--- src/rtl/sm_subtractor_pipe_pkg.sv ---
// sm_pkg: sign-magnitude word format shared by the adder and subtractor datapaths
package sm_pkg;
  localparam int SM_W = 16;
  typedef struct packed {
    logic            sign;
    logic [SM_W-2:0] mag;
  } sm_t;
  function automatic sm_t sm_canon(sm_t x);
    sm_t r;
    r.sign = x.sign & (|x.mag);
    r.mag  = x.mag;
    return r;
  endfunction
endpackage

--- src/rtl/sm_subtractor_pipe_if.sv ---
// sm_subtractor_pipe_if: operand/result valid-ready bundle for the subtractor
interface sm_subtractor_pipe_if import sm_pkg::*; #(parameter int W = SM_W);
  logic         in_valid;
  logic         in_ready;
  logic [W-1:0] a;
  logic [W-1:0] b;
  logic         out_valid;
  logic         out_ready;
  logic [W-1:0] diff;
  logic         ovf;
  modport master (output in_valid, a, b, out_ready, input in_ready, out_valid, diff, ovf);
  modport slave (input in_valid, a, b, out_ready, output in_ready, out_valid, diff, ovf);
endinterface

--- src/rtl/sm_subtractor_pipe_mag_addsub.sv ---
// sm_mag_addsub: magnitude add (with carry) or larger-minus-smaller subtract
module sm_mag_addsub #(parameter int MW = 15) (
  input  logic [MW-1:0] ma_i,
  input  logic [MW-1:0] mb_i,
  input  logic          op_i,
  input  logic          agt_i,
  output logic [MW-1:0] mag_o,
  output logic          carry_o
);
  always_comb {carry_o, mag_o} = op_i ? {1'b0, ma_i} + {1'b0, mb_i} : {1'b0, agt_i ? ma_i - mb_i : mb_i - ma_i};
endmodule

--- src/rtl/sm_subtractor_pipe.sv ---
// sm_subtractor_pipe: two-stage sign-magnitude A - B with valid/ready backpressure
module sm_subtractor_pipe import sm_pkg::*; #(parameter int W = SM_W) (
  input logic                clk,
  input logic                rst_n,
  sm_subtractor_pipe_if.slave io
);
  logic         s1_valid_q, s2_valid_q, sa_q, sb_q, eq_q, agt_q;
  logic [W-2:0] ma_q, mb_q, mag;
  logic         carry, s1_en, s2_en, add, ovf_q, ovf_d;
  sm_t          diff_q, diff_d, raw;
  assign s2_en       = !s2_valid_q | io.out_ready;
  assign s1_en       = !s1_valid_q | s2_en;
  assign io.in_ready = s1_en & rst_n;
  assign add         = sa_q == sb_q;
  sm_mag_addsub #(.MW(W-1)) u_mag (
    .ma_i(ma_q), .mb_i(mb_q), .op_i(add), .agt_i(agt_q), .mag_o(mag), .carry_o(carry)
  );
  // equal magnitudes with differing signs cancel to +0
  always_comb begin
    raw.sign = (add | agt_q) ? sa_q : (!eq_q & sb_q);
    raw.mag  = mag;
    diff_d   = sm_canon(raw);
    ovf_d    = add & carry;
  end
  always_ff @(posedge clk) begin
    if (!rst_n) begin
      s1_valid_q <= 1'b0;
      s2_valid_q <= 1'b0;
      diff_q     <= '0;
      ovf_q      <= 1'b0;
    end else begin
      if (s1_en) s1_valid_q <= io.in_valid;
      if (io.in_valid & s1_en) begin
        sa_q  <= io.a[W-1];
        sb_q  <= ~io.b[W-1];
        ma_q  <= io.a[W-2:0];
        mb_q  <= io.b[W-2:0];
        eq_q  <= io.a[W-2:0] == io.b[W-2:0];
        agt_q <= io.a[W-2:0] > io.b[W-2:0];
      end
      if (s2_en) s2_valid_q <= s1_valid_q;
      if (s1_valid_q & s2_en) begin
        diff_q <= diff_d;
        ovf_q  <= ovf_d;
      end
    end
  end
  assign io.out_valid = s2_valid_q;
  assign io.diff      = diff_q;
  assign io.ovf       = ovf_q;
endmodule

--- src/flat_wrapper.sv ---
// flat-port wrapper written by rule: the top's interface ports become plain ports
module sm_subtractor_pipe_flat import sm_pkg::*;
#(parameter int W = SM_W)
  (clk, rst_n, io_in_valid, io_a, io_b, io_out_ready, io_in_ready, io_out_valid, io_diff, io_ovf);
  sm_subtractor_pipe_if #(.W(W)) io_i ();
  input logic clk;
  input logic rst_n;
  input wire logic [$bits(io_i.in_valid)-1:0] io_in_valid;
  input wire logic [$bits(io_i.a)-1:0] io_a;
  input wire logic [$bits(io_i.b)-1:0] io_b;
  input wire logic [$bits(io_i.out_ready)-1:0] io_out_ready;
  output wire logic [$bits(io_i.in_ready)-1:0] io_in_ready;
  output wire logic [$bits(io_i.out_valid)-1:0] io_out_valid;
  output wire logic [$bits(io_i.diff)-1:0] io_diff;
  output wire logic [$bits(io_i.ovf)-1:0] io_ovf;
  assign io_i.in_valid = io_in_valid;
  assign io_i.a = io_a;
  assign io_i.b = io_b;
  assign io_i.out_ready = io_out_ready;
  assign io_in_ready = io_i.in_ready;
  assign io_out_valid = io_i.out_valid;
  assign io_diff = io_i.diff;
  assign io_ovf = io_i.ovf;
  sm_subtractor_pipe #(.W(W)) u_core (.clk(clk), .rst_n(rst_n), .io(io_i));
endmodule
--- config.mk ---
export PLATFORM = ihp-sg13g2
export DESIGN_NAME = sm_subtractor_pipe_flat
export DESIGN_NICKNAME = d
export VERILOG_FILES = /design/src/rtl/sm_subtractor_pipe_pkg.sv /design/src/rtl/sm_subtractor_pipe_if.sv /design/src/rtl/sm_subtractor_pipe_mag_addsub.sv /design/src/rtl/sm_subtractor_pipe.sv /design/src/flat_wrapper.sv
export SDC_FILE = /design/constraint.sdc
export NUM_CORES = 1
export LEC_CHECK = 0
export ABC_AREA = 1
export ABC_CLOCK_PERIOD_IN_PS = 1700
export BUFFER_PORTS_ARGS = -buffer_cell sg13g2_buf_4
export CELL_PAD_IN_SITES_DETAIL_PLACEMENT = 1
export CELL_PAD_IN_SITES_GLOBAL_PLACEMENT = 2
export CORE_MARGIN = 24
export CORE_UTILIZATION = 32
export DETAILED_ROUTE_END_ITERATION = 8
export HOLD_SLACK_MARGIN = 0.02
export PLACE_DENSITY_LB_ADDON = 0.1
export SETUP_SLACK_MARGIN = 0.4
export SLEW_MARGIN = 10
export SYNTH_ARGS = -nofsm -noshare
export SYNTH_HDL_FRONTEND = slang
export SYNTH_SLANG_ARGS = --single-unit
--- constraint.sdc ---
create_clock -name clk -period 1.7 [get_ports clk]
set_input_delay 0.34 -clock clk [delete_from_list [all_inputs] [get_ports clk]]
set_output_delay 0.34 -clock clk [all_outputs]
set_load 0.1 [all_outputs]
# --- After elaboration in Yosys (flattened, before gate mapping) ---
# Cells that the tools add are included.
classes:
  add_sub_neg: 3
  magnitude_cmp: 1
  eq_ne: 2
  muxes: 3
  n_bitwise: 10
  n_reduce_logical: 5
op_table:
  columns: ["cell", "n"]
  rows:
  - ["subtractor 15 bit", 2]
  - ["adder 15 x 15 -> 16 bit", 1]
  - ["two-way mux 16 bit", 1]
  - ["equality test 15 bit", 1]
  - ["> comparator 15 bit", 1]
  - ["two-way mux 15 bit", 1]
  - ["OR reduction 15 bit", 1]
  - ["AND 1 bit", 6]
  - ["logical NOT 1 bit", 3]
  - ["bitwise OR 1 bit", 3]
  - ["AND reduction 2 bit", 1]
  - ["equality test 1 bit", 1]
  - ["two-way mux 1 bit", 1]
  - ["NOT 1 bit", 1]
word_totals:
  reg_bits: 53
  in_bits: 36
  out_inout_bits: 19
  elab_cells: 35

# --- Depth between registers and ports, before layout ---
# Gate-level depths: netlist (run 1).
depth:
  word_depth: 5
  ltp_mapped: 33
  depth_no_buf: 33

# --- Hierarchy ---
# A second synthesis (run 1) with hierarchy kept.
unflattened:
  hier_cells: 561
  hier_area_um2: 6874.4
by_module_without_submodules:
  columns: ["mod", "n_inst", "cells_each", "area_per_inst_um2", "seq_area_each_um2"]
  rows:
  - ["sm_subtractor_pipe", 1, 273, 4481.3, 2596.4]
  - ["sm_mag_addsub", 1, 288, 2393.0, 0.0]

# --- Worst setup path before layout (run 1) ---
# OpenSTA, ideal clock, no wires.
synth_path:
  kind: "reg2reg"
  startpoint: "register u_core.s2_valid_q (netlist: u_core.io.out_valid)"
  endpoint: "register u_core.ma_q[13]"
  setup_ns: 0.118
  arrival_ns: 1.796
  required_ns: 1.582
  slack_ns: -0.214
  path_stages_with_launch: 8
  path_buffers: 2
  synth_period_minus_slack_ns: 1.914
  path_cell_list: "dfrbpq_1 > nand2b_1 > nor2_1 > nor2_1 > nand2_1 > buf_1 > buf_1 > mux2_1"
synth_via:
  elab_chain_len: 5
synth_rtl:
  columns: ["item", "line_no", "source"]
  rows:
  - ["start: declaration", "sm_subtractor_pipe.sv:7", "logic s1_valid_q, s2_valid_q, sa_q, sb_q, eq_q, agt_q;"]
  - ["start signal: assignment", "sm_subtractor_pipe.sv:41", "if (s2_en) s2_valid_q <= s1_valid_q;"]
  - ["logical NOT 1 bit", "sm_subtractor_pipe.sv:11", "assign s2_en = !s2_valid_q | io.out_ready;"]
  - ["bitwise OR 1 bit", "sm_subtractor_pipe.sv:11", null]
  - ["bitwise OR 1 bit", "sm_subtractor_pipe.sv:12", "assign s1_en = !s1_valid_q | s2_en;"]
  - ["AND 1 bit", "sm_subtractor_pipe.sv:33", "if (io.in_valid & s1_en) begin"]
  - ["AND reduction 2 bit (no source line)", null, null]
  - ["end signal: assignment", "sm_subtractor_pipe.sv:36", "ma_q <= io.a[W-2:0];"]
  - ["end: declaration", "sm_subtractor_pipe.sv:8", "logic [W-2:0] ma_q, mb_q, mag;"]
# No other way between the ends.
# A chain may end at the register's enable or synchronous reset.

# --- Worst setup path in the final report (run 1) ---
layout_path:
  startpoint: "register u_core.ma_q[1]"
  endpoint: "register u_core.diff_q (netlist bit u_core.io.diff[4])"
layout_via:
  elab_chain_len: 3
  word_cells_on_any_way: 5
  classes_between: "add/sub (3); mux (2)"
layout_rtl:
  columns: ["item", "line_no", "source"]
  rows:
  - ["subtractor 15 bit", "sm_subtractor_pipe_mag_addsub.sv:10", "always_comb {carry_o, mag_o} = op_i ? {1'b0, ma_i} + {1'b0, mb_i} : {1'b0, agt_i ? ma_i - mb_i : mb_i - ma_i};"]
  - ["two-way mux 15 bit", "sm_subtractor_pipe_mag_addsub.sv:10", null]
  - ["two-way mux 16 bit *", "sm_subtractor_pipe_mag_addsub.sv:10", null]
  - ["end signal: assignment", "sm_subtractor_pipe.sv:43", "diff_q <= diff_d;"]
  - ["end: declaration", "sm_subtractor_pipe.sv:10", "sm_t diff_q, diff_d, raw;"]
# Mark *: on every way between the ends. The rest lies on a longest branch, timed or not.

==> results.md, run 1 <==
Outcome:
- The final reports fail on negative setup slack.
- The flow ran to the end, but the final reports show violations.

Worst setup path:
- The startpoint class of the critical path is a flop.
- The worst-case register-to-register setup slack is -300 ps.
- The largest fanout on the critical path is 3.
- The arrival time of data at the critical path endpoint is 2060 ps.
- The critical path in this run is classified as reg -> reg.
- The nature of the critical path endpoint is a flop.
- The data required time of the worst path is 1760 ps.

Logic synthesis:
- The post-synthesis sequential element count is 53.
- Sorting the synthesized cells by area gives the leading types as dfrbpq_1 39%, nand2_1 10%, o21ai_1 9.2%.
- The combined area of all synthesized cells is 0.00661 mm2.
- In this run, distinct cell masters in the synthesized netlist total 30.
- The number of warnings issued by yosys is 1.
- The synthesized design devotes to its leading area cell type 39.3% of total area.
- Synthesis produced 534 cells.
- The sequential-to-total area share from yosys stat is 39.3%.
- Averaged over all synthesized cells, the footprint is 12.4 um2.
- The largest area contributor in the synthesized netlist is dfrbpq_1.
- The leading register cell type out of synthesis is dfrbpq_1.

STA:
- Setup violations remaining at the end of the flow were counted as 8.
- On the final layout, the worst hold slack is 306 ps.
- The maximum achievable frequency is 500 MHz.
- In the finished design, the share of the clock period the worst path needs comes to 118%.
- Measured against its own limit, the worst slew margin works out to 92.1%.
- The hold violation total from the final report is 0.
- The count of final max-slew check failures is 0.
- The setup skew after layout is 3.27 ps.
- Setup repair after global routing could not meet its margin everywhere.
- The post-route minimum period is 2000 ps.
- The number of max-fanout violations in the final report is 0.
- Setup total negative slack on the finished layout was measured at -1540 ps.
- Once routing completed, OpenROAD measured the worst setup slack at -302 ps.
- The worst-margin pin slew is 198 ps.

Power:
- For this design the static power due to leakage is 626 nW.
- The internal portion of total power is 0.00300 W.
- The analysis attributes to net switching a power of 0.00138 W.
- The cell area power density is 466 mW/mm2.
- The clock group share of total power is 17.6%.
- In this run, flip-flops and latches consume 44.3% of the power.
- Combinational cells account for 38.2% of the total power.
- Across the VDD grid, the largest voltage drop is 0.00366 V.
- The proportion of total power due to net switching is 31.5%.

GRT:
- The initial antenna violation count is 0.
- The pin count of the biggest net entering global routing is 9.
- The number of global-route vias before repair came to 4323.
- The global router's overall resource usage is 6.02%.
- The remaining global-route overflow is 0.
- The first global-routing pass estimated 25700 um of wire.

Die:
- The floorplan step set the die width to 192 um.
- Tap insertion was completed with 0 tapcells.
- The area enclosed by the die boundary is 0.0367 mm2.
- The die extent in y is 192 um.
- The row count is 37.
- The initial utilization of the core area, before any placement, comes to 32.9%.
- In this run the standard cell core region covers 0.0201 mm2.
- The number of I/O pins is 55.

Drt:
- After detailed routing, the number of remaining DRC violations is 0.
- The number of routed nets with antenna violations is 0.
- The wire length reported by the detailed router is 16300 um.
- The detail-routed net length per standard cell is 20.6 um.
- After the first detailed-routing iteration, the DRC count stood at 160.
- After detailed routing, the number of vias per cell comes to 5.06.
- The final route contains 4010 vias.
- The pre-antenna-repair detailed-routing pass consisted of 4 iterations.

Placement:
- Counting tap cells, the placed design contains a total of 727 instances.
- During placement, the flow inserted port buffers numbering 54.
- At the end of routability-driven placement, the weighted congestion stood at 0.511.
- The post-detailed-placement cell area is 0.00848 mm2.
- Detailed placement finished with a half-perimeter wire length of 13000 um.

Worst hold path:
- The min-delay analysis places its worst path in the category reg -> reg.

Clocking:
- The number of CTS-inserted buffers is 9.
- The sink count of the clock tree is 53.
- In this run the deepest clock path goes through 2 buffers.
- Clock-pin slew was measured on the worst setup and hold paths at 30 ps.
- The maximum level of the CTS H-tree is 3.
- The number of buffers inserted for hold repair after clock tree synthesis is 0.
- The clock root buffer is buf_8.
- The CTS tree is done.
- For the worst-skew pair, the clock arrives at the later sink with an insertion delay of 180 ps.

Final layout:
- The final non-filler cell total is 793.
- The area added between synthesis and finish is 42.2%.
- The final net count is 824.
- The count of filler cells inserted in the layout is 1563.
- The final cell area excluding filler cells is 0.00940 mm2.
- The area occupied by multi-input gates is 0.00361 mm2.
- The number of flip-flops in the largest register is 16.
- Across the whole layout, storage elements account for 0.00261 mm2.
- 0 antenna diodes ended up in the layout.
- Cells fill 46.8% of the core in the end.
- The library cell used most frequently in the layout, excluding fill and tap cells, is buf_1.
- Cells with a size suffix above 1 make up 23.0% of the layout.
- In the layout the commonest cells are 145 x buf_1, 76 x nand2_1, 72 x inv_1, 67 x o21ai_1, 53 x tiehi.

Run:
- The number of max-cap violations is 0.
## routing by layer
| metal | track usage [%] | wire, um | vias to the layer above |
|---|---|---|---|
| Metal5 | 0 | 0 | - |
| Metal4 | 0.0854 | 260 | 0 |
| Metal3 | 10.6 | 7840 | 51 |
| Metal2 | 13.7 | 8220 | 1751 |
| Metal1 | - | - | 2208 |
## repair_timing
item / CTS / global route
setup buffers: 36 / 14
gates resized for setup: 32 / 36
endpoints found under the setup margin: 13 / 17
pin swaps: 22 / 28
## worst max-delay path: stages, from the launching register on
cell	delay, ps
dfrbpq_2	200
inv_4	30
nand2_2	60
buf_1	80
nand2_1	40
a22oi_1	100
o21ai_1	150
buf_1	110
a21oi_2	60
xnor2_1	110
buf_1	80
buf_1	60
buf_1	60
buf_1	70
buf_1	70
buf_1	60
buf_1	60
buf_1	70
buf_2	80
buf_2	80
buf_2	70
buf_1	60
buf_1	60
a21oi_1	50
## cell families after synthesis
family / count (synthesis) / share of synthesized area, %
other cells: 1 / 0.110
flops: 53 / 39.3
compound gates: 124 / 17.7
simple gates: 234 / 29.1
buf+inv: 103 / 9.28
mux: 6 / 1.65
xor+xnor: 13 / 2.86
## layout make-up
| cell class | instances | share of cell area (%) |
|---|---|---|
| clock buffer | 13 | 2.57 |
| tie | 53 | 4.09 |
| sequential | 53 | 27.8 |
| multi-input combinational | 377 | 38.5 |
| inverter | 85 | 5.50 |
| clock inverter | 3 | 0.174 |
| timing repair buffer | 209 | 21.4 |
## stage by stage
| step | total power [W] | worst slack, ps |
|---|---|---|
| global placement | 0.00331 | -224 |
| detailed placement | 0.00335 | -296 |
| finish | 0.00438 | -302 |
| floorplan | 0.00285 | -77.7 |
| global route | 0.00467 | -478 |
| CTS | 0.00429 | -244 |
## final timing paths
path         cells past startpoint      startpoint           endpoint
max reg2reg                     23  u_core.ma_q[1]  u_core.io.diff[4]
min reg2reg                      2   u_core.io.ovf      u_core.io.ovf
min                              2   u_core.io.ovf      u_core.io.ovf
max                             23  u_core.ma_q[1]  u_core.io.diff[4]
## cell usage after synthesis (2+ instances only)
cell and count:
nand3_1 26, nand2_2 29, a21oi_1 40, nand2b_1 3
inv_1 79, nor4_1 3, o21ai_1 67, nor3_1 7
buf_1 16, a21oi_2 2, xor2_1 2, xnor2_1 11
nand2_1 91, mux2_1 6, inv_2 6, nor2_2 2
a22oi_1 11, a21o_1 3, nor2b_1 5, dfrbpq_1 53
nor2_1 61, nand4_1 3
## power by group through the flow
stage               Combinational, W  Clock (W)  Sequential (W)
finish                       0.00167   0.000769         0.00194
global route                 0.00187   0.000853         0.00195
CTS                          0.00154   0.000808         0.00194
detailed placement           0.00140          0         0.00195
global placement             0.00137          0         0.00195
floorplan                   0.000784          0         0.00206
Power figures use the tool's default switching activity.
==> run 2: changes to the inputs <==
--- a/config.mk
+++ b/config.mk
@@ -19,4 +19,5 @@
 export SLEW_MARGIN = 10
 export SYNTH_ARGS = -nofsm -noshare
 export SYNTH_HDL_FRONTEND = slang
+export SYNTH_HIERARCHICAL = 1
 export SYNTH_SLANG_ARGS = --single-unit
==> run 2 against run 1 <==
The run still ends with negative setup slack unresolved. Sequential power hardly changed. Routed wire length is 12% higher. Power is 4.1% higher. First-iteration DRC count is 21% higher. Combinational power is 9% higher. Die area is 3.0% higher. Cell area is 5.2% higher. Highest routed layer unchanged.
==> results.md, run 2 <==
Clocking:
- The maximum level of the CTS H-tree is 3 (unchanged).
- The clock-pin slew on the worst setup and hold paths is 40 ps (about the same).
- The number of CTS-inserted buffers is 9 (unchanged).
- The clock root buffer is buf_8.
- The clock latency on the worst-skew pair is 180 ps (about the same).
- The deepest clock path buffer count is 2 (unchanged).
- The sink count of the clock tree is 53 (unchanged).
- The number of buffers inserted for hold repair after clock tree synthesis is 0 (unchanged).
- TritonCTS built the clock tree.

Placement:
- The HPWL reported at the end of detailed placement is 14500 um (+11%).
- The post-detailed-placement cell area is 0.00893 mm2 (+5.2%).
- The worst setup timing slack at the placement stage was -251 ps (+45.4 ps).
- The cell count after placement is 783 (+7.7%).
- The global placer's final weighted congestion came to 0.495 (-3.1%).
- The count of input and output buffers came to 54 (unchanged).

Logic synthesis:
- The top-area cell type share of the netlist area is 37.8% (-1.5 points).
- Ranked by total cell area, the synthesized netlist is headed by dfrbpq_1 38%, nand2_1 13%, o21ai_1 8.6%.
- The count of cell types in the netlist came to 32 (+6.7%).
- The sequential-to-total area share from yosys stat is 37.8% (-1.5 points).
- The most frequently used cell type in the post-synthesis netlist is nand2_1.
- The largest area contributor in the synthesized netlist is dfrbpq_1.
- The number of warnings issued by yosys came to 5 (+4).
- Ranked by instance count, the synthesized netlist is headed by 123 x nand2_1, 85 x inv_1, 65 x o21ai_1.
- The combined area of all synthesized cells is 0.00687 mm2 (+4.0%).
- The post-synthesis sequential element count was 53 (unchanged).
- The count of mapped cells out of synthesis is 561 (+5.1%).
- The leading register cell type out of synthesis is dfrbpq_1.
- The average size of a mapped cell came to 12.3 um2 (-0.97%).

GRT:
- The wire length of the first global-routing pass is 28600 um (+11%).
- The remaining global-route overflow was 0 (unchanged).
- The initial antenna violation count is 0 (unchanged).
- The pin count of the biggest net entering global routing is 9 (unchanged).
- The global router's overall resource usage came to 6.36% (+0.35 points).
- The number of global-route vias before repair was 4631 (+7.1%).

Worst setup path:
- In this run the critical register-to-register path is launched from u_core/ma_q[1].
- The worst setup path is captured at a flop.
- The arrival time of data at the critical path endpoint came to 2080 ps (+20 ps).
- The launching element of the worst setup path is u_core/ma_q[1].
- The largest individual stage delay along the critical path comes from the cell dfrbpq_2.
- The highest cell delay on the worst timing path is 200 ps (about the same).
- The data required time of the worst path is 1760 ps (about the same).
- The critical path start-end classification is reg -> reg.
- The startpoint class of the critical path is a flop.
- The largest fanout on the critical path came to 3 (unchanged).
- The worst-case register-to-register setup slack is -320 ps (-20 ps).
- The most numerous cell type found on the critical path is buf_1.
- The signal on the critical path passes through buf_2 > nand2_2 > nand2_2 > nand3_1 > buf_1 > buf_1 > buf_1 > buf_1 > buf_1 > buf_1 > buf_1 > buf_1 > buf_1 > buf_1 > and3_1 > a21oi_1 > xor2_1 > nor4_2 > nand4_1 > nand2_1 > a21oi_1.

Drt:
- The average via count per standard cell is 5.14 (+1.7%).
- The via count is 4443 (+11%).
- The wire length reported by the detailed router is 18300 um (+12%).
- The detail-routed net length per standard cell was 21.2 um (+3.0%).
- The post-route DRC violation count is 0 (unchanged).
- The number of DRC markers in iteration 0 is 194 (+21%).
- The number of routed nets with antenna violations is 0 (unchanged).
- The first-pass iteration count of the detailed router is 4 (unchanged).

STA:
- Setup repair after global routing could not meet its margin everywhere.
- The number of max-fanout violations in the final report was 0 (unchanged).
- The final setup slack of the worst path is -322 ps (-19.7 ps).
- The count of final max-slew check failures is 0 (unchanged).
- The normalized max-slew margin is 91.1% (-1.0 points).
- The setup skew after layout is 6.77 ps (+3.50 ps).
- The worst-margin pin slew was 224 ps (+25.5 ps).
- The maximum achievable frequency was 495 MHz (-0.98%).
- The final period utilization is 119% (+1.2 points).
- The hold violation total from the final report is 0 (unchanged).
- The final number of setup-violating endpoints is 12 (+4).
- The post-route minimum period is 2020 ps (+19.7 ps).

Power:
- The cell area power density is 461 mW/mm2 (-1.1%).
- The highest ir drop seen on vdd came to 0.00779 V (+110%).
- The leakage power figure is 648 nW (+3.4%).

Die:
- The initial core utilization is 32.7% (-0.23 points).
- The die extent in y is 195 um (+1.5%).
- The area of the core is 0.0210 mm2 (+4.8%).
- The row count was 38 (+2.7%).
- The tapcell count came to 0 (unchanged).
- The horizontal die dimension is 195 um (+1.5%).
- The area enclosed by the die boundary is 0.0379 mm2 (+3.0%).
- The number of I/O pins was 55 (unchanged).

Final layout:
- The final net count is 895 (+8.6%).
- The number of diodes is 0 (unchanged).
- The final non-filler cell total is 864 (+9.0%).
- The number of flip-flops in the largest register was 16 (unchanged).
- The most common library cell in the layout ignoring fill and taps is buf_1.
- The final cell area excluding filler cells was 0.00989 mm2 (+5.2%).
- The sequential cell area was 0.00262 mm2 (+0.28%).
- The top cell types in the final layout, fill and taps aside, are 184 x buf_1, 105 x nand2_1, 81 x inv_1, 65 x o21ai_1, 56 x buf_4.
- The area added between synthesis and finish is 43.8%.
- The count of filler cells inserted in the layout came to 1651 (+5.6%).
- The area occupied by multi-input gates is 0.00381 mm2 (+5.4%).
- The layout cell share with drive strength beyond 1 is 18.4% (-4.5 points).

Outcome:
- The checks that failed: negative setup slack.
- The run finished, with violations left.

Worst hold path:
- The type of the most critical hold path is reg -> reg.
- The worst hold path begins at u_core/io.diff[7].

Run:
- The number of max-cap violations came to 0 (unchanged).
## run 2: cell types whose count changed in the layout (fill, tap and decap cells not counted), moves of 5 or more
cell | before | now
buf_1 | 145 | 184
nor2_2 | 15 | 9
a21oi_2 | 17 | 10
nand2b_1 | 3 | 8
buf_4 | 51 | 56
xor2_1 | 2 | 8
inv_1 | 72 | 81
a21oi_1 | 25 | 36
nand2_1 | 76 | 105
nand2_2 | 44 | 28
## run 2: layout make-up
class,instances,share of cell area (%)
flip-flops and latches,53,26.5
tie cells,53,3.89
clock inverters,3,0.165
clock buffers,13,2.44
repair buffers,250,23.2
inverters,90,5.32
multi-input cells,402,38.5
## run 2: cells by family after synthesis
| kind of cell | after synthesis | share of synthesized area (%) |
|---|---|---|
| XOR/XNOR | 18 | 3.80 |
| buffers and inverters | 105 | 9.42 |
| multiplexers | 10 | 2.64 |
| AND/OR/NAND/NOR | 251 | 29.6 |
| other | 1 | 0.106 |
| AO/OA/AOI/OAI | 123 | 16.7 |
| flip-flops | 53 | 37.8 |
## run 2: metal layers
layer	part of all wire (%)	wire, um	global-route usage (%)
Metal5	0	0	0
Metal4	2.1	381	0
Metal3	47	8610	11.0
Metal2	51	9320	14.9
## run 2: final timing paths
| path | depth (start not counted) | to |
|---|---|---|
| setup / recovery | 21 | u_core/io.diff[15] |
| hold / removal | 2 | u_core/io.diff[7] |
| setup reg to reg | 21 | u_core/io.diff[15] |
| hold reg to reg | 2 | u_core/io.diff[7] |
## run 2: repair_timing
| item | in CTS | in global routing |
|---|---|---|
| pin swaps | 22 | 24 |
| setup endpoints to repair | 18 | 17 |
| gates resized for setup | 21 | 34 |
| setup buffers | 43 | 22 |
## run 2: worst max-delay path, delay by kind of cell (launching register included)
kind            cells  cell delay [ps]
buf+inv            11              830
xor+xnor            1              140
flops               1              200
simple gates        7              600
compound gates      2              130
## run 2: through the flow
stage	setup TNS (ps)	power [W]	utilization, %	hold WS, ps
global route	-3780	0.00485	47.0	298
CTS	-458	0.00444	45.6	293
floorplan	0	0.00291	-	269
finish	-1490	0.00456	47.0	288
global placement	-267	0.00348	42.4	279
detailed placement	-475	0.00352	42.5	282
## run 2: power breakdown
| part | switching, W | total, W | internal [W] |
|---|---|---|---|
| combinational | 0.00104 | 0.00182 | 0.000775 |
| sequential | 0.0000930 | 0.00197 | 0.00188 |
| clock | 0.000346 | 0.000769 | 0.000422 |
| total | 0.00148 | 0.00456 | 0.00307 |
==> run 3: changes to the inputs <==
--- a/config.mk
+++ b/config.mk
@@ -7,7 +7,7 @@
 export LEC_CHECK = 0
 export ABC_AREA = 1
 export ABC_CLOCK_PERIOD_IN_PS = 1700
-export BUFFER_PORTS_ARGS = -buffer_cell sg13g2_buf_4
+export BUFFER_PORTS_ARGS = -buffer_cell sg13g2_buf_2
 export CELL_PAD_IN_SITES_DETAIL_PLACEMENT = 1
 export CELL_PAD_IN_SITES_GLOBAL_PLACEMENT = 2
 export CORE_MARGIN = 24
==> run 3 against run 2 <==
The run still ends with negative setup slack unresolved. Die area unchanged. Critical path depth increased by 2. Cell count decreased by 0.35%. Register-to-register slack got worse by 90 ps. Critical endpoint unchanged. Largest cell class unchanged.
==> results.md, run 3 (synthesis gave the netlist of run 2 again) <==
Final layout:
- The sequential cell area is 0.00261 mm2 (-0.14%).
- The final net count is 892 (-0.34%).
- The number of diodes is 0 (unchanged).
- The layout cell share with drive strength beyond 1 came to 17.9% (-0.52 points).
- Relative to the synthesized area, the layout overhead comes to 39.2%.
- The count of filler cells inserted in the layout is 1691 (+2.4%).
- The area occupied by multi-input gates was 0.00380 mm2 (-0.29%).
- The most common library cell in the layout ignoring fill and taps is buf_1.
- The number of flip-flops in the largest register is 16 (unchanged).
- In the layout the commonest cells are 176 x buf_1, 111 x nand2_1, 83 x inv_1, 72 x buf_2, 65 x o21ai_1.

Die:
- The die extent in y came to 195 um (unchanged).
- The area of the core was 0.0210 mm2 (unchanged).
- The horizontal die dimension is 195 um (unchanged).
- The row count is 38 (unchanged).
- The number of I/O pins is 55 (unchanged).
- The area enclosed by the die boundary is 0.0379 mm2 (unchanged).
- The tapcell count is 0 (unchanged).
- The initial core utilization came to 32.7% (unchanged).

Drt:
- The average via count per standard cell was 5.13 (-0.15%).
- The wire length reported by the detailed router is 18300 um (-0.19%).
- The number of routed nets with antenna violations is 0 (unchanged).
- The detail-routed net length per standard cell was 21.2 um (+0.16%).
- The first-pass iteration count of the detailed router is 4 (unchanged).
- The via count came to 4421 (-0.50%).
- The post-route DRC violation count is 0 (unchanged).
- The number of DRC markers in iteration 0 is 196 (+1.0%).

Worst setup path:
- The critical path goes through buf_1 > nand2_2 > nand2_2 > nand3_1 > buf_1 > buf_1 > buf_1 > buf_1 > buf_1 > buf_1 > buf_2 > buf_1 > buf_1 > buf_1 > buf_1 > buf_1 > and3_1 > a21oi_2 > xor2_1 > nor4_2 > nand4_1 > nand2_1 > a21oi_1.
- The highest cell delay on the worst timing path is 200 ps (about the same).
- The worst-case register-to-register setup slack was -410 ps (-90 ps).
- The standard cell with the maximum stage delay on the critical path is dfrbpq_2.
- The data required time of the worst path is 1760 ps (about the same).
- The arrival time of data at the critical path endpoint was 2180 ps (+100 ps).
- The startpoint class of the critical path is a flop.
- The largest fanout on the critical path came to 3 (unchanged).
- The worst register-to-register path begins at u_core/ma_q[1].
- The library cell appearing most often on the critical path is buf_1.
- The number of cells on the worst reg-to-reg path came to 23 (+9.5%).
- The endpoint identified for the worst register-to-register timing path is u_core/io.diff[15].
- The critical path start-end classification is reg -> reg.
- The nature of the critical path endpoint is a flop.

STA:
- The setup skew after layout was 6.06 ps (-0.716 ps).
- The post-route minimum period came to 2110 ps (+92.7 ps).
- The maximum achievable frequency came to 473 MHz (-4.4%).
- The count of final max-slew check failures is 0 (unchanged).
- The final setup slack of the worst path is -414 ps (-92.7 ps).
- The number of max-fanout violations in the final report came to 0 (unchanged).
- The normalized max-slew margin is 91.3% (+0.20 points).
- The hold violation total from the final report is 0 (unchanged).
- The worst slack on hold paths is 282 ps (-5.56 ps).
- The worst-margin pin slew was 218 ps (-5.08 ps).
- Setup repair after global routing could not meet its margin everywhere.
- The final period utilization is 124% (+5.5 points).
- The final number of setup-violating endpoints is 12 (unchanged).

Power:
- The clock group share of total power is 16.7% (-0.2 points).
- The sum of internal, switching and leakage power is 0.00457 W (+0.21%).
- The leakage power figure is 661 nW (+2.1%).
- The relative contribution of combinational cells to total power is 40.3% (+0.4 points).
- The internal portion of total power is 0.00307 W (-0.20%).
- The proportion of total power due to net switching is 32.8% (+0.28 points).
- The highest ir drop seen on vdd was 0.00589 V (-24%).
- The net load switching power came to 0.00150 W (+1.1%).
- The cell area power density is 477 mW/mm2 (+3.5%).
- The register share of total power was 43.0% (-0.2 points).

Outcome:
- The run finished, with violations left.
- The checks that failed: negative setup slack.

GRT:
- The number of global-route vias before repair is 4715 (+1.8%).
- The initial antenna violation count is 0 (unchanged).
- The remaining global-route overflow is 0 (unchanged).
- The wire length of the first global-routing pass is 28600 um (-0.13%).
- The global router's overall resource usage came to 6.38% (+0.018 points).
- The pin count of the biggest net entering global routing was 9 (unchanged).

Clocking:
- The deepest clock path buffer count is 2 (unchanged).
- The number of CTS-inserted buffers is 9 (unchanged).
- The sink count of the clock tree is 53 (unchanged).
- The maximum level of the CTS H-tree was 3 (unchanged).
- The clock latency on the worst-skew pair is 180 ps (about the same).
- The clock root buffer is buf_8.
- TritonCTS built the clock tree.
- The number of buffers inserted for hold repair after clock tree synthesis is 0 (unchanged).
- The clock-pin slew on the worst setup and hold paths is 40 ps (about the same).

Worst hold path:
- The path with the worst hold slack has its endpoint at u_core/io.diff[7].
- The type of the most critical hold path is reg -> reg.
- In this run the most critical hold path is launched from u_core/io.diff[7].
- The count of cells along the worst hold path is 2 (unchanged).

Placement:
- The worst setup timing slack at the placement stage is -254 ps (-2.99 ps).
- The count of input and output buffers is 54 (unchanged).
- The global placer's final weighted congestion is 0.498 (+0.67%).
- The HPWL reported at the end of detailed placement is 14400 um (-0.69%).

Run:
- The number of max-cap violations was 0 (unchanged).
==> run 3: changes by cell type in the layout (fill, tap and decap cells not counted), moves of 3 or more <==
| cell | delta |
|---|---|
| nor2_2 | -3 |
| buf_1 | -8 |
| buf_4 | -56 |
| nand2_1 | +6 |
| nor2_1 | +3 |
| buf_2 | +61 |
| nand2_2 | -6 |
==> run 3: repair_timing <==
item                                    in CTS  in global routing
gates resized for setup                     23                 31
pin swaps                                    9                 26
endpoints found under the setup margin      15                 17
setup buffers                               47                 17
==> run 3: worst max path at each step <==
stage                         from                  to  slack, ps  depth (start not counted)
global route        u_core/ma_q[1]  u_core/io.diff[15]       -530                         23
floorplan           u_core/mb_q[2]  u_core/io.diff[15]         60                         17
CTS                 u_core/ma_q[1]  u_core/io.diff[15]       -210                         22
global placement    u_core/ma_q[2]  u_core/io.diff[15]       -210                         22
finish              u_core/ma_q[1]  u_core/io.diff[15]       -410                         23
detailed placement  u_core/ma_q[1]  u_core/io.diff[15]       -250                         21
==> run 3: power groups by stage <==
stage | Combinational (W) | Clock [W] | Sequential, W
after CTS | 0.00168 | 0.000791 | 0.00196
after floorplan | 0.000815 | 0 | 0.00210
after detailed placement | 0.00151 | 0 | 0.00198
after global placement | 0.00148 | 0 | 0.00197
after global routing | 0.00205 | 0.000842 | 0.00198
final | 0.00184 | 0.000763 | 0.00196
==> run 3: worst max-delay path: cells and delay by family (launching register included) <==
family          cells  cell delay [ps]
compound gates      2              120
xor+xnor            1              130
buf+inv            13              880
flops               1              200
simple gates        7              660
==> run 3: cell type report <==
class	instances	area share [%]
clock buffer	13	2.52
multi-input combinational	402	39.7
timing repair buffer	247	20.8
inverter	90	5.46
clock inverter	3	0.171
tie	53	4.02
sequential	53	27.3
==> run 3: per-layer routing <==
metal / vias to the layer above / wire length, um / part of all wire, % / track usage, %
Metal1: 2380 / - / - / -
Metal2: 1977 / 9500 / 52 / 14.9
Metal3: 64 / 8520 / 47 / 10.9
Metal4: 0 / 261 / 1.4 / 0.0459
Metal5: - / 0 / 0 / 0
==> run 3: stage by stage <==
step / instance area (um2) / std cells / setup TNS (ps) / util, %
after detailed placement: 8610 / 781 / -628 / 41.0
after global placement: 8610 / 781 / -366 / 41.0
after global routing: 9570 / 861 / -4780 / 45.5
after CTS: 9330 / 844 / -653 / 44.3
final: 9570 / 861 / -2960 / 45.5
after floorplan: 7320 / 613 / 0 / -
